<file path="src/rtl/tft_arbiter_pkg.sv">
// tft_arbiter_pkg: arbiter state encoding, TFT window command bytes and default start timeout
package tft_arbiter_pkg;
    typedef enum logic [1:0] {IDLE, START, DRAW, DRAIN} arb_state_e;
    localparam logic [7:0] CMD_CASET = 8'h2A;
    localparam logic [7:0] CMD_PASET = 8'h2B;
    localparam logic [7:0] CMD_RAMWR = 8'h2C;
    localparam int START_TIMEOUT_DEF = 16;
    function automatic logic is_window_cmd(input logic [7:0] b);
        return b inside {CMD_CASET, CMD_PASET, CMD_RAMWR};
    endfunction
endpackage

</file>
<file path="src/rtl/tft_arbiter_rr_picker.sv">
// tft_arbiter_rr_picker: first requester found scanning last+1, last+2, ... modulo N
module tft_arbiter_rr_picker #(
    parameter int N = 4
) (
    input  logic [N-1:0]         req_i,
    input  logic [$clog2(N)-1:0] last_i,
    output logic [$clog2(N)-1:0] idx_o,
    output logic                 valid_o
);
    localparam int OW = $clog2(N);
    logic [OW-1:0] j;
    // Scanning from the farthest slot down lets the nearest requester win last
    always_comb begin
        idx_o = '0;
        j = '0;
        for (int k = N; k >= 1; k--) begin
            j = OW'((int'(last_i) + k) % N);
            if (req_i[j]) idx_o = j;
        end
    end
    assign valid_o = |req_i;
endmodule

</file>
<file path="src/rtl/tft_arbiter.sv">
// tft_arbiter: round-robin owner of the shared TFT byte link, one client draw pass per grant
module tft_arbiter
    import tft_arbiter_pkg::*;
#(
    parameter int N = 4,
    parameter int START_TIMEOUT = START_TIMEOUT_DEF
) (
    input  logic                 clk,
    input  logic                 rst,
    input  logic [N-1:0]         req,
    input  logic [N-1:0]         cl_busy,
    input  logic [N-1:0]         cl_dc,
    input  logic [8*N-1:0]       cl_data,
    input  logic [N-1:0]         cl_transmit,
    output logic [N-1:0]         cl_enable,
    output logic [N-1:0]         cl_tft_busy,
    input  logic                 tft_busy,
    output logic                 tft_dc,
    output logic [7:0]           tft_data,
    output logic                 tft_transmit,
    output logic [$clog2(N)-1:0] owner,
    output logic                 timeout_err
);
    localparam int OW = $clog2(N);
    localparam int CW = $clog2(START_TIMEOUT) + 1;

    arb_state_e    state_q, state_d;
    logic [OW-1:0] owner_q, owner_d, pick;
    logic [N-1:0]  grant_q, grant_d;
    logic [CW-1:0] cnt_q, cnt_d;
    logic          terr_q, terr_d, pick_valid, own_busy, granted;

    tft_arbiter_rr_picker #(.N(N)) u_pick (
        .req_i  (req),
        .last_i (owner_q),
        .idx_o  (pick),
        .valid_o(pick_valid)
    );

    assign own_busy    = cl_busy[owner_q];
    assign granted     = |grant_q;
    // Enable drops the same cycle busy falls so the client cannot start a second pass
    assign cl_enable   = (state_q == DRAW) ? (grant_q & {N{own_busy}}) : grant_q;
    assign cl_tft_busy = ~grant_q | {N{tft_busy}};
    assign tft_dc      = granted & cl_dc[owner_q];
    assign tft_data    = granted ? cl_data[{owner_q, 3'b000} +: 8] : 8'h00;
    // The owner's final strobe may still be high in the first draining cycle
    assign tft_transmit = (granted || state_q == DRAIN) && cl_transmit[owner_q];
    assign owner       = owner_q;
    assign timeout_err = terr_q;

    always_comb begin
        state_d = state_q;
        owner_d = owner_q;
        grant_d = grant_q;
        cnt_d   = cnt_q;
        terr_d  = 1'b0;
        unique case (state_q)
            IDLE: if (pick_valid) begin
                owner_d = pick;
                grant_d = N'(1) << pick;
                cnt_d   = '0;
                state_d = START;
            end
            START: if (own_busy) begin
                state_d = DRAW;
            end else if (cnt_q == CW'(START_TIMEOUT - 1)) begin
                grant_d = '0;
                terr_d  = 1'b1;
                state_d = DRAIN;
            end else begin
                cnt_d = cnt_q + CW'(1);
            end
            DRAW: if (!own_busy) begin
                grant_d = '0;
                state_d = DRAIN;
            end
            DRAIN: if (!tft_busy && !tft_transmit) state_d = IDLE;
            default: state_d = IDLE;
        endcase
    end

    always_ff @(posedge clk) begin
        if (rst) begin
            state_q <= IDLE;
            owner_q <= OW'(N - 1);
            grant_q <= '0;
            cnt_q   <= '0;
            terr_q  <= 1'b0;
        end else begin
            state_q <= state_d;
            owner_q <= owner_d;
            grant_q <= grant_d;
            cnt_q   <= cnt_d;
            terr_q  <= terr_d;
        end
    end
endmodule

</file>
<file path="config.mk">
export PLATFORM = asap7
export DESIGN_NAME = tft_arbiter
export DESIGN_NICKNAME = d
export VERILOG_FILES = /design/src/rtl/tft_arbiter_pkg.sv /design/src/rtl/tft_arbiter_rr_picker.sv /design/src/rtl/tft_arbiter.sv
export SDC_FILE = /design/constraint.sdc
export NUM_CORES = 1
export LEC_CHECK = 0
export ABC_CLOCK_PERIOD_IN_PS = 310
export BUFFER_PORTS_ARGS = -buffer_cell BUFx2_ASAP7_75t_R
export CORE_MARGIN = 3
export CORE_UTILIZATION = 40
export CORNER = TC
export DETAILED_ROUTE_END_ITERATION = 8
export PLACE_DENSITY = 0.65
export SYNTH_ARGS = -nofsm -noshare
export SYNTH_HDL_FRONTEND = slang
export SYNTH_SLANG_ARGS = --single-unit
export TNS_END_PERCENT = 5
</file>
<file path="constraint.sdc">
# times in ps, capacitances in fF
create_clock -name clk -period 310 [get_ports clk]
set_clock_uncertainty 5 [all_clocks]
set_input_delay 31 -clock clk [delete_from_list [all_inputs] [get_ports clk]]
set_output_delay 31 -clock clk [all_outputs]
set_load 1 [all_outputs]
</file>
* Word level (Yosys, flattened, before mapping)
Cells that the tools add are included.
** Word-level totals
- Output and inout port bits :: 21
- Word-level logic and storage cells :: 84
- Input bits :: 51
- Flip-flop bits (word level) :: 14
** Cells by class
- Bitwise gates (word level) :: 5
- Equal/unequal tests :: 11
- Muxes and demuxes :: 36
- Shift-type cells :: 2
- $add $sub $neg :: 5
- Reduce and logical (&&, ||, !) cells :: 15
- Order comparisons :: 5
** Operators with widths (count)
- variable part select 32 x 6 -> 8 bit :: 1
- two-way mux 4 bit :: 5
- two-way mux 2 bit :: 9
- less-than comparator 2 x 3 -> 1 bit (second input constant) :: 5
- two-way mux 5 bit :: 3
- binary-select mux 1 bit (select 2 bit) :: 7
- case mux 4 bit (3 select lines) :: 1
- != test 2 bit (second input constant) :: 5
- case mux 5 bit (2 select lines) :: 1
- two-way mux 1 bit :: 8
- two-way mux 8 bit :: 1
- case mux 2 bit (4 select lines) :: 1
- AND reduction 4 bit :: 2
- OR reduction 4 bit :: 2
- adder 5 x 1 -> 5 bit (second input constant) :: 1
- == test 5 x 4 -> 1 bit (second input constant) :: 1
- AND reduction 5 bit :: 1
- adder 2 x 1 -> 2 bit (second input constant) :: 2
- adder 2 bit (second input constant) :: 2
- bitwise AND 4 bit :: 1
- == test 2 bit (second input constant) :: 2
- inverter 4 bit :: 1
- bitwise OR 4 bit :: 1
- left shift 1 x 2 -> 4 bit (first input constant) :: 1
- 13 further kinds :: 15

* Logic depth before layout (Yosys ltp)
Gate-level depths: netlist of the first run.
- Depth in word-level cells :: 10
- Gate-level depth with buffers :: 6
- Mapped depth without buffers :: 5

* By module
Synthesis of the first run repeated with hierarchy kept, for this count alone.
** Second synthesis, totals
- Cells, all modules :: 191
- Area, all modules :: 20.631 µm²
** By module, submodules not included
- tft_arbiter :: area an instance 19.333 µm², sequential area each 4.082 µm², cells each 175, instances 1
- tft_arbiter_rr_picker :: area an instance 1.298 µm², sequential area each 0.000 µm², cells each 16, instances 1

* Worst setup path before layout of the first run
Ideal clock, no wire load.
- Path kind :: flip-flop to flip-flop
- Start point :: reg cnt_q[1]
- End point :: reg grant_q[0]
- Setup slack :: 50.4 ps
- Data required time :: 285.2 ps
- Arrival time :: 234.8 ps
- Library setup time :: 19.8 ps
- Period minus slack after synthesis :: 259.6 ps
- Buffers on the path :: 0
- Stages on the path, launching flop included :: 6
- Path through :: DFFHQNx1 > OR3x2 > OR5x1 > AO22x2 > NAND2x2 > AO31x2
** On the way
- Longest elaborated chain between the ends :: 3
** RTL lines
- from (decl) :: line tft_arbiter.sv:30 : logic [CW-1:0] cnt_q, cnt_d;
- from (signal assigned) :: line tft_arbiter.sv:94 : cnt_q <= cnt_d;
- == test 5 x 4 -> 1 bit :: line tft_arbiter.sv:67 : end else if (cnt_q == CW'(START_TIMEOUT - 1)) begin
- != test 2 bit (no line)
- AND reduction 5 bit (no line)
- to (signal assigned) :: line tft_arbiter.sv:93 : grant_q <= grant_d;
- to (decl) :: line tft_arbiter.sv:29 : logic [N-1:0] grant_q, grant_d;
No other way between the ends.
A chain may end at the register's enable or synchronous reset.

* Worst setup path after layout of the first run
- Start point :: reg owner_q[1], in the netlist owner[1]
- End point :: out tft_data[5]
** On the way
- Longest elaborated chain between the ends :: 2
** RTL lines
- from (decl) :: line tft_arbiter.sv:28 : logic [OW-1:0] owner_q, owner_d, pick;
- from (signal assigned) :: line tft_arbiter.sv:86 : owner_q <= OW'(N - 1);
- from (signal assigned) :: line tft_arbiter.sv:92 : owner_q <= owner_d;
- variable part select 32 x 6 -> 8 bit :: line tft_arbiter.sv:46 : assign tft_data = granted ? cl_data[{owner_q, 3'b000} +: 8] : 8'h00;
- two-way mux 8 bit :: line tft_arbiter.sv:46
- to (decl) :: line tft_arbiter.sv:19 : output logic [7:0] tft_data,
No other way between the ends.

==> impl_metrics.env, run 1 <==
export IMPL_die_width_um=13.18
export IMPL_ys_seq_area_share_pct=19.77
export IMPL_rsz0062_at_grt="yes"
export IMPL_drive_gt1_share_pct=62.07
export IMPL_grt_first_pass_wirelength_um=979
export IMPL_multi_input_area_um2=14.89
export IMPL_critPathRequiredTime_ps=274
export IMPL_worstReg2RegStart="cnt_q[1]"
export IMPL_antenna_cells=0
export IMPL_outcome="complete, but fails checks"
export IMPL_whs_ps=10.66
export IMPL_fin_crit_ps=310.6
export IMPL_ir_drop_mv=2.097
export IMPL_cts_path_max_buffers=2
export IMPL_critPathBufInv=2
export IMPL_yosysMostFrequentCell="AND2x2"
export IMPL_p_leak_nw=25.86
export IMPL_holdPathStages=3
export IMPL_synthTopCellsByArea="DFFHQNx1 20%, AND2x2 11%, AO21x1 11%"
export IMPL_worst_slack_ps=-0.6123
export IMPL_fp_row_count=25
export IMPL_pin_count=72
export IMPL_cts_buffers=3
export IMPL_yosys_top_cells_count="26 x AND2x2, 25 x AO21x1, 20 x INVx1"
export IMPL_clock_root_buffer="BUFx2"
export IMPL_ys_ff_latch=14
export IMPL_syn_nets=235
export IMPL_drt_pass1_iterations=3
export IMPL_violations="setup timing"
export IMPL_clock_sinks=14
export IMPL_critPathArrivalTime_ps=275
export IMPL_path_delay_family="flip-flops"
export IMPL_synth_top_area_cell="DFFHQNx1"
export IMPL_yosysWarningCount=1
export IMPL_postSynthAreaPerCell_um2=0.1122
export IMPL_total_power_mw=0.3275
export IMPL_portBuffers=71
export IMPL_clk_latency_ps=43
export IMPL_finalHoldViolCount=0
export IMPL_syn_area_um2=20.65
export IMPL_wirelength_um=644
export IMPL_via_per_inst=6.064
export IMPL_grt_usage_pct=4.403
export IMPL_die_area_um2=173.8
export IMPL_placed_cells=303
export IMPL_path_class="flop to output pin"
export IMPL_area_delta_synth_final_pct=36.02
export IMPL_hold_path_end="cnt_q[4]"
export IMPL_grt_pass1_vias=1887
export IMPL_grt_overflow=0
export IMPL_finalMaxSlewViolations=0
export IMPL_regArea_um2=4.097
export IMPL_worstPathCellList="BUFx6f > AND2x2 > AO21x1 > OR2x2 > OA211x2 > BUFx3"
export IMPL_die_height_um=13.18
export IMPL_critPathLaunchType="flop"
export IMPL_hold_start="rst"
export IMPL_hpwl_um=568.3
export IMPL_yosys_area_top_type_share_pct=19.77
export IMPL_routedWlPerCell_um=2.071
export IMPL_ff2ff_path_depth=5
export IMPL_path_clk_slew_ps=28
export IMPL_vias=1886
export IMPL_cpPeakStageDelay_ps=79
export IMPL_grt_start_max_net_pins=16
export IMPL_async_flop_share_pct=0
export IMPL_hold_class="input port to flop"
export IMPL_path_max_fanout=15
export IMPL_fmax_mhz=3219
export IMPL_end_kind="output pin"
export IMPL_core_area_um2=48.11
export IMPL_dr_wl_m3_um=237
export IMPL_drc=0
export IMPL_initial_core_util_pct=42.91
export IMPL_critPathSlowestCell="DFFHQNx2"
export IMPL_drv_cap=0
export IMPL_htreeDepth=1
export IMPL_place_congestion=0.5045
export IMPL_ant_nets=0
export IMPL_drt_initial_drc_count=29
export IMPL_tritoncts="built"
export IMPL_synthCells=184
export IMPL_regToRegEndpoint="grant_q[2]"
export IMPL_stdcell_count=311
export IMPL_power_density_mw_per_mm2=11660
export IMPL_synth_ff_type="DFFHQNx1"
export IMPL_reg2reg_slack_ps=36
export IMPL_relSlewSlack_pct=67.15
export IMPL_fin_util_pct=58.36
export IMPL_m4_length_um=122
export IMPL_tightest_slew_ps=105.1
export IMPL_fillCellCount=283
export IMPL_nets=313
export IMPL_finalSetupViolations=1
export IMPL_m2Wirelength_um=200
export IMPL_post_route_period_util_pct=100.2
export IMPL_synth_distinct_cells=33
==> per-layer routing <==
metal	vias up	track usage [%]	part of all wire, %
M7	-	0	0
M6	0	0	0
M5	2	3.593	13
M4	62	4.183	19
M3	111	7.007	37
M2	916	7.376	31
M1	795	-	-
==> flip-flops by register name (all words and copies together) (netlist names) <==
register and cells:
state_q 2, timeout_err 1, cnt_q 5, owner 2
grant_q 4
==> repair_timing <==
item,4_1_cts,5_1_grt
setup buffers,3,0
hold endpoints to repair,2,0
gates resized for setup,15,0
hold buffers,1,0
setup endpoints to repair,13,13
==> worst register-to-register path, stage by stage (launching register included) <==
cell	delay, ps
DFFHQNx1	66
OR3x2	51
OR5x1	54
AO22x2	38
NAND2x2	22
AO31x2	26
==> cell type report <==
class,instances,share of cell area [%]
multi-input combinational,140,53.01
timing repair buffer,83,22.79
sequential,14,14.59
tap,50,5.192
inverter,20,3.219
clock buffer,4,1.194
==> how the worst max path moves through the flow <==
stage	to	slack (ps)	startpoint	depth (start not counted)
6_report	tft_data[5]	-0.6	owner[1]	6
5_1_grt	tft_data[6]	-10	owner[1]	6
4_1_cts	tft_data[5]	-2	owner[1]	6
3_5_place_dp	grant_q[1]	24	owner[1]	6
3_3_place_gp	grant_q[1]	29	owner[1]	6
2_1_floorplan	grant_q[0]	50	cnt_q[1]	5
==> placed cells by master, fill, tap and decap left out, types with 8 or more instances in the layout <==
cell type  synthesis  final
NOR2x1             9      8
AND2x2            26     26
OA211x2           16     16
DFFHQNx1          14     13
BUFx3              1     19
BUFx2              7     66
OR2x2             13     13
NAND2x1           10     10
AO21x1            25     25
INVx1             20     18
==> kinds of logic (layout without fill, tap and decap cells) <==
kind of cell	Yosys count	in the layout	synth area share, %
and+or+nand+nor	77	77	35.52
DFF	14	14	19.77
AOI/OAI and AO/OA	63	63	36.30
buffers and inverters	30	107	8.404
==> report_power, final <==
part           leakage [nW]  switching (mW)  internal, mW  total, mW
Combinational          22.4           0.102         0.118      0.220
Sequential             3.15         0.00727        0.0659     0.0732
Clock                 0.341          0.0183        0.0158     0.0342
==> metrics by stage <==
step	cell area, µm²	setup WS [ps]	setup TNS [ps]
after floorplan	20.65	50.37	0
after global placement	27.12	28.57	0
after detailed placement	27.12	24.04	0
after CTS	28.08	-1.629	-4.543
after global routing	28.08	-9.514	-99.24
final	28.08	-0.6123	-0.6123
Power figures use the tool's default switching activity.
==> inputs of run 2 (changes only) <==
--- a/config.mk
+++ b/config.mk
@@ -11,7 +11,7 @@
 export CORE_UTILIZATION = 40
 export CORNER = TC
 export DETAILED_ROUTE_END_ITERATION = 8
-export PLACE_DENSITY = 0.65
+export PLACE_DENSITY_LB_ADDON = 0.25
 export SYNTH_ARGS = -nofsm -noshare
 export SYNTH_HDL_FRONTEND = slang
 export SYNTH_SLANG_ARGS = --single-unit
==> impl_metrics.env, run 2 (synthesized netlist as in run 1, its figures left out) <==
export IMPL_finalMaxSlewViolations=0
export IMPL_ff2ff_path_depth=8
export IMPL_antenna_cells=0
export IMPL_path_max_fanout=7
export IMPL_worst_slack_ps=0.3727
export IMPL_place_congestion=0.5235
export IMPL_ant_nets=0
export IMPL_drv_cap=0
export IMPL_total_power_mw=0.3380
export IMPL_largestRegisters="cnt_q (5), grant_q (4)"
export IMPL_p_leak_nw=26.85
export IMPL_pin_count=72
export IMPL_routedWlPerCell_um=2.099
export IMPL_grt_start_max_net_pins=22
export IMPL_regMostFlops="cnt_q"
export IMPL_drc=0
export IMPL_cts_path_max_buffers=2
export IMPL_via_per_inst=6.232
export IMPL_die_area_um2=173.8
export IMPL_endpoint="tft_data[6]"
export IMPL_final_cell_mix="62 x BUFx2, 25 x AO21x1, 24 x AND2x2, 24 x BUFx3, 19 x INVx1"
export IMPL_grt_first_pass_wirelength_um=966
export IMPL_portBuffers=71
export IMPL_fin_crit_ps=309.6
export IMPL_worstReg2RegStart="owner[1]"
export IMPL_area_delta_synth_final_pct=38.49
export IMPL_finalSetupViolations=0
export IMPL_worstPathCellList="BUFx4f > AND2x2 > AO21x1 > OR2x2 > OA211x2 > BUFx3"
export IMPL_post_route_period_util_pct=99.88
export IMPL_rsz0062_at_grt="yes"
export IMPL_drt_initial_drc_count=30
export IMPL_finalHoldViolCount=0
export IMPL_relSlewSlack_pct=66.75
export IMPL_critPathLaunchType="flop"
export IMPL_grt_overflow=0
export IMPL_end_kind="output pin"
export IMPL_clock_root_buffer="BUFx2"
export IMPL_critPathLaunch="owner[1]"
export IMPL_hold_start="rst"
export IMPL_critPathArrivalTime_ps=274
export IMPL_dpl_worst_slack_ps=32.34
export IMPL_drt_pass1_iterations=2
export IMPL_cpPeakStageDelay_ps=80
export IMPL_initial_core_util_pct=42.91
export IMPL_tightest_slew_ps=106.4
export IMPL_nets=316
export IMPL_outcome="finished clean"
export IMPL_fmax_mhz=3230
export IMPL_power_density_mw_per_mm2=11820
export IMPL_fin_util_pct=59.42
export IMPL_fp_row_count=25
export IMPL_critPathSlowestCell="DFFHQNx2"
export IMPL_drive_gt1_share_pct=62.12
export IMPL_tritoncts="built"
export IMPL_tns_ps=0
export IMPL_stdcell_count=314
export IMPL_htreeDepth=1
export IMPL_ir_drop_mv=3.090
export IMPL_grt_pass1_vias=1848
export IMPL_hpwl_um=559
export IMPL_die_height_um=13.18
export IMPL_path_clk_slew_ps=27
export IMPL_fillCellCount=275
export IMPL_hold_class="input port to flop"
export IMPL_grt_usage_pct=4.388
export IMPL_placed_cells=301
export IMPL_core_area_um2=48.11
export IMPL_clk_latency_ps=43
export IMPL_clock_sinks=14
export IMPL_vias=1957
export IMPL_largest_reg_flops=5
export IMPL_die_width_um=13.18
export IMPL_critPathRequiredTime_ps=274
export IMPL_path_class="flop to output pin"
export IMPL_wirelength_um=659
export IMPL_cts_buffers=3
export IMPL_regToRegEndpoint="cnt_q[1]"
export IMPL_mostFrequentLayoutCell="BUFx2"
export IMPL_reg2reg_slack_ps=10
==> run 2: cell count changes in the layout (fill, tap and decap cells not counted), sizes merged <==
| cell | change |
|---|---|
| BUF | +3 |
==> run 2: critical path: cells and delay by family, from the launching register on <==
kind                   cells  cell delay [ps]
buffers and inverters      2               51
DFF                        1               80
AOI/OAI and AO/OA          2               55
and+or+nand+nor            2               43
==> run 2: final cells by class <==
type | count | area [µm²] | share of cell area [%]
clock buffers | 4 | 0.3353 | 1.173
inverters | 20 | 0.8894 | 3.111
multi-input cells | 140 | 15.00 | 52.47
flip-flops and latches | 14 | 4.097 | 14.33
well taps | 50 | 1.458 | 5.099
repair buffers | 86 | 6.809 | 23.81
==> run 2: worst min path at each step <==
| stage | to | slack, ps | depth (start not counted) |
|---|---|---|---|
| after floorplan | cnt_q[4] | 22 | 1 |
| after global placement | state_q[1] | 46 | 2 |
| after detailed placement | state_q[1] | 47 | 2 |
| after CTS | state_q[1] | 10 | 3 |
| after global routing | state_q[1] | 9 | 3 |
| final | cnt_q[4] | 12 | 3 |
==> run 2: through the flow <==
| step | area, µm² | hold slack (ps) |
|---|---|---|
| 6_report | 28.59 | 11.54 |
| 3_3_place_gp | 26.94 | 46.34 |
| 2_1_floorplan | 20.65 | 21.69 |
| 5_1_grt | 28.59 | 9.000 |
| 4_1_cts | 28.01 | 10.29 |
| 3_5_place_dp | 26.94 | 46.75 |
==> run 2: what timing repair did <==
item                                   CTS  global route
pin swaps                                1             2
cloned                                   1             1
gates resized for setup                 19             7
endpoints found under the hold margin    2             0
hold buffers                             1             0
setup endpoints to repair                9            14
setup buffers                            2             4
==> run 2: where the power goes <==
part | leakage, nW | internal [mW] | total (mW) | switching [mW]
Clock | 0.341 | 0.0158 | 0.0337 | 0.0179
Combinational | 23.4 | 0.125 | 0.230 | 0.106
Sequential | 3.15 | 0.0659 | 0.0739 | 0.00794
Total | 26.9 | 0.206 | 0.338 | 0.132
==> run 2: layer usage <==
layer / vias to the layer above / track usage [%] / routed length, µm
M1: 801 / - / -
M2: 941 / 7.380 / 198
M3: 147 / 7.092 / 254
M4: 68 / 3.535 / 111
M5: 0 / 4.048 / 95
M6: 0 / 0 / 0
M7: - / 0 / 0
==> inputs of run 3 (changes only) <==
--- a/config.mk
+++ b/config.mk
@@ -5,7 +5,7 @@
 export SDC_FILE = /design/constraint.sdc
 export NUM_CORES = 1
 export LEC_CHECK = 0
-export ABC_CLOCK_PERIOD_IN_PS = 310
+export ABC_CLOCK_PERIOD_IN_PS = 340
 export BUFFER_PORTS_ARGS = -buffer_cell BUFx2_ASAP7_75t_R
 export CORE_MARGIN = 3
 export CORE_UTILIZATION = 40
==> constraint.sdc (replaced) <==
# times in ps, capacitances in fF
create_clock -name clk -period 340 [get_ports clk]
set_clock_uncertainty 5 [all_clocks]
set_input_delay 34 -clock clk [delete_from_list [all_inputs] [get_ports clk]]
set_output_delay 34 -clock clk [all_outputs]
set_load 1 [all_outputs]
==> impl_metrics.env, run 3 (synthesized netlist as in run 1, its figures left out) <==
export IMPL_outcome="finished clean"
export IMPL_post_route_period_util_pct=95.28
export IMPL_path_clk_slew_ps=27
export IMPL_finalMaxSlewViolations=0
export IMPL_critPathRequiredTime_ps=301
export IMPL_die_height_um=13.18
export IMPL_final_cell_mix="75 x BUFx2, 26 x AND2x2, 25 x AO21x1, 19 x INVx1, 16 x OA211x2"
export IMPL_p_leak_nw=24.64
export IMPL_path_class="flop to output pin"
export IMPL_grt_busiest_layer="M2"
export IMPL_power_density_mw_per_mm2=10520
export IMPL_fp_row_count=25
export IMPL_drt_pass1_iterations=3
export IMPL_multi_input_area_um2=14.89
export IMPL_mostFrequentLayoutCell="BUFx2"
export IMPL_via_per_inst=6.443
export IMPL_pwr_share_comb_pct=66.1
export IMPL_rsz0062_at_grt="no"
export IMPL_area_delta_synth_final_pct=32.98
export IMPL_portBuffers=71
export IMPL_grt_start_max_net_pins=31
export IMPL_cts_buffers=3
export IMPL_nets=307
export IMPL_clock_root_buffer="BUFx2"
export IMPL_m2Wirelength_um=199
export IMPL_regArea_um2=4.082
export IMPL_fin_util_pct=57.06
export IMPL_hpwl_um=556.5
export IMPL_routedWlPerCell_um=2.111
export IMPL_grt_pass1_vias=1827
export IMPL_path_max_fanout=30
export IMPL_htreeDepth=1
export IMPL_finalHoldViolCount=0
export IMPL_worstPathCellList="BUFx6f > AND2x2 > AO211x2 > AND2x2 > NOR2x2 > NOR2x1 > BUFx2"
export IMPL_pin_count=72
export IMPL_pwr_share_clk_pct=10.7
export IMPL_place_congestion=0.4973
export IMPL_cpPeakStageDelay_ps=64
export IMPL_fin_crit_ps=323.9
export IMPL_fmax_mhz=3087
export IMPL_stdcell_count=305
export IMPL_dpl_worst_slack_ps=50.30
export IMPL_worst_slack_ps=16.05
export IMPL_clock_sinks=14
export IMPL_internal_power_mw=0.1726
export IMPL_tightest_slew_ps=106.4
export IMPL_largest_reg_flops=5
export IMPL_regMostFlops="cnt_q"
export IMPL_relSlewSlack_pct=66.76
export IMPL_gr_usage_m3_pct=6.105
export IMPL_gr_usage_m2_pct=7.292
export IMPL_grt_overflow=0
export IMPL_ir_drop_mv=2.433
export IMPL_clk_latency_ps=43
export IMPL_swShare_pct=40.25
export IMPL_vias=1965
export IMPL_largestRegisters="cnt_q (5), grant_q (4)"
export IMPL_finalSetupViolations=0
export IMPL_placed_cells=300
export IMPL_cts_path_max_buffers=2
export IMPL_switchingPower_mw=0.1163
export IMPL_dr_wl_m3_um=228
export IMPL_critPathLaunchType="flop"
export IMPL_end_kind="output pin"
export IMPL_crit_top_cell="AND2x2"
export IMPL_drc=0
export IMPL_whs_ps=15.22
export IMPL_grt_util_m4_pct=3.311
export IMPL_core_area_um2=48.11
export IMPL_tritoncts="built"
export IMPL_die_width_um=13.18
export IMPL_drive_gt1_share_pct=60.39
export IMPL_drt_initial_drc_count=45
export IMPL_drv_cap=0
export IMPL_ant_nets=0
export IMPL_grt_first_pass_wirelength_um=938
export IMPL_initial_core_util_pct=42.91
export IMPL_hold_class="input port to flop"
export IMPL_m4_length_um=103
export IMPL_tns_ps=0
export IMPL_antenna_cells=0
export IMPL_grt_usage_pct=4.240
export IMPL_seqPwrFrac_pct=23.3
export IMPL_die_area_um2=173.8
export IMPL_critPathArrivalTime_ps=285
export IMPL_fillCellCount=269
export IMPL_wirelength_um=644
export IMPL_critPathSlowestCell="DFFHQNx1"
-- run 3: changes by cell type in the layout (fill, tap and decap cells not counted) --
cell and change:
AND2x2 +2, AND2x4 -2, BUFx2 +13, BUFx3 -21
BUFx4f -1, DFFHQNx1 +1, DFFHQNx2 -1
-- run 3: worst paths after layout --
path	startpoint	end	slack, ps	depth (start not counted)
max	owner[1]	cl_enable[2]	16	7
min reg2reg	cnt_q[4]	cnt_q[4]	49	1
min	rst	cnt_q[4]	15	3
max reg2reg	cnt_q[1]	grant_q[0]	65	5
-- run 3: power by group through the flow --
stage	Sequential, mW	Clock [mW]	Combinational [mW]
floorplan	0.0665	0	0.150
global placement	0.0689	0	0.190
detailed placement	0.0690	0	0.190
CTS	0.0671	0.0314	0.192
global route	0.0675	0.0325	0.201
finish	0.0672	0.0308	0.191
-- run 3: per-layer routing --
| layer | part of all wire [%] | vias to the layer above |
|---|---|---|
| M1 | - | 783 |
| M2 | 31 | 980 |
| M3 | 35 | 131 |
| M4 | 16 | 65 |
| M5 | 17 | 4 |
| M6 | 0 | 2 |
| M7 | 0 | - |
-- run 3: through the flow --
step	total power, mW	area (µm²)
2_1_floorplan	0.2160	20.65
3_3_place_gp	0.2585	26.91
3_5_place_dp	0.2587	26.91
4_1_cts	0.2900	27.40
5_1_grt	0.3009	27.45
6_report	0.2889	27.45
-- run 3: layout make-up --
type	instances	area share (%)
Tap cell	50	5.311
Multi-Input combinational cell	140	54.22
Timing Repair Buffer	77	21.14
Clock buffer	4	1.221
Inverter	20	3.240
Sequential cell	14	14.87
-- run 3: worst max-delay path: cells and delay by family (launching register included) --
family / cells / cell delay [ps]
AO/OA/AOI/OAI: 1 / 28
buffers and inverters: 2 / 57
AND/OR/NAND/NOR: 4 / 91
flip-flops: 1 / 64
-- run 3: what timing repair did --
item                       CTS  global route
gates resized for setup      4             1
setup buffers                0             0
setup endpoints to repair    4             4
hold endpoints to repair     2             0
hold buffers                 1             0
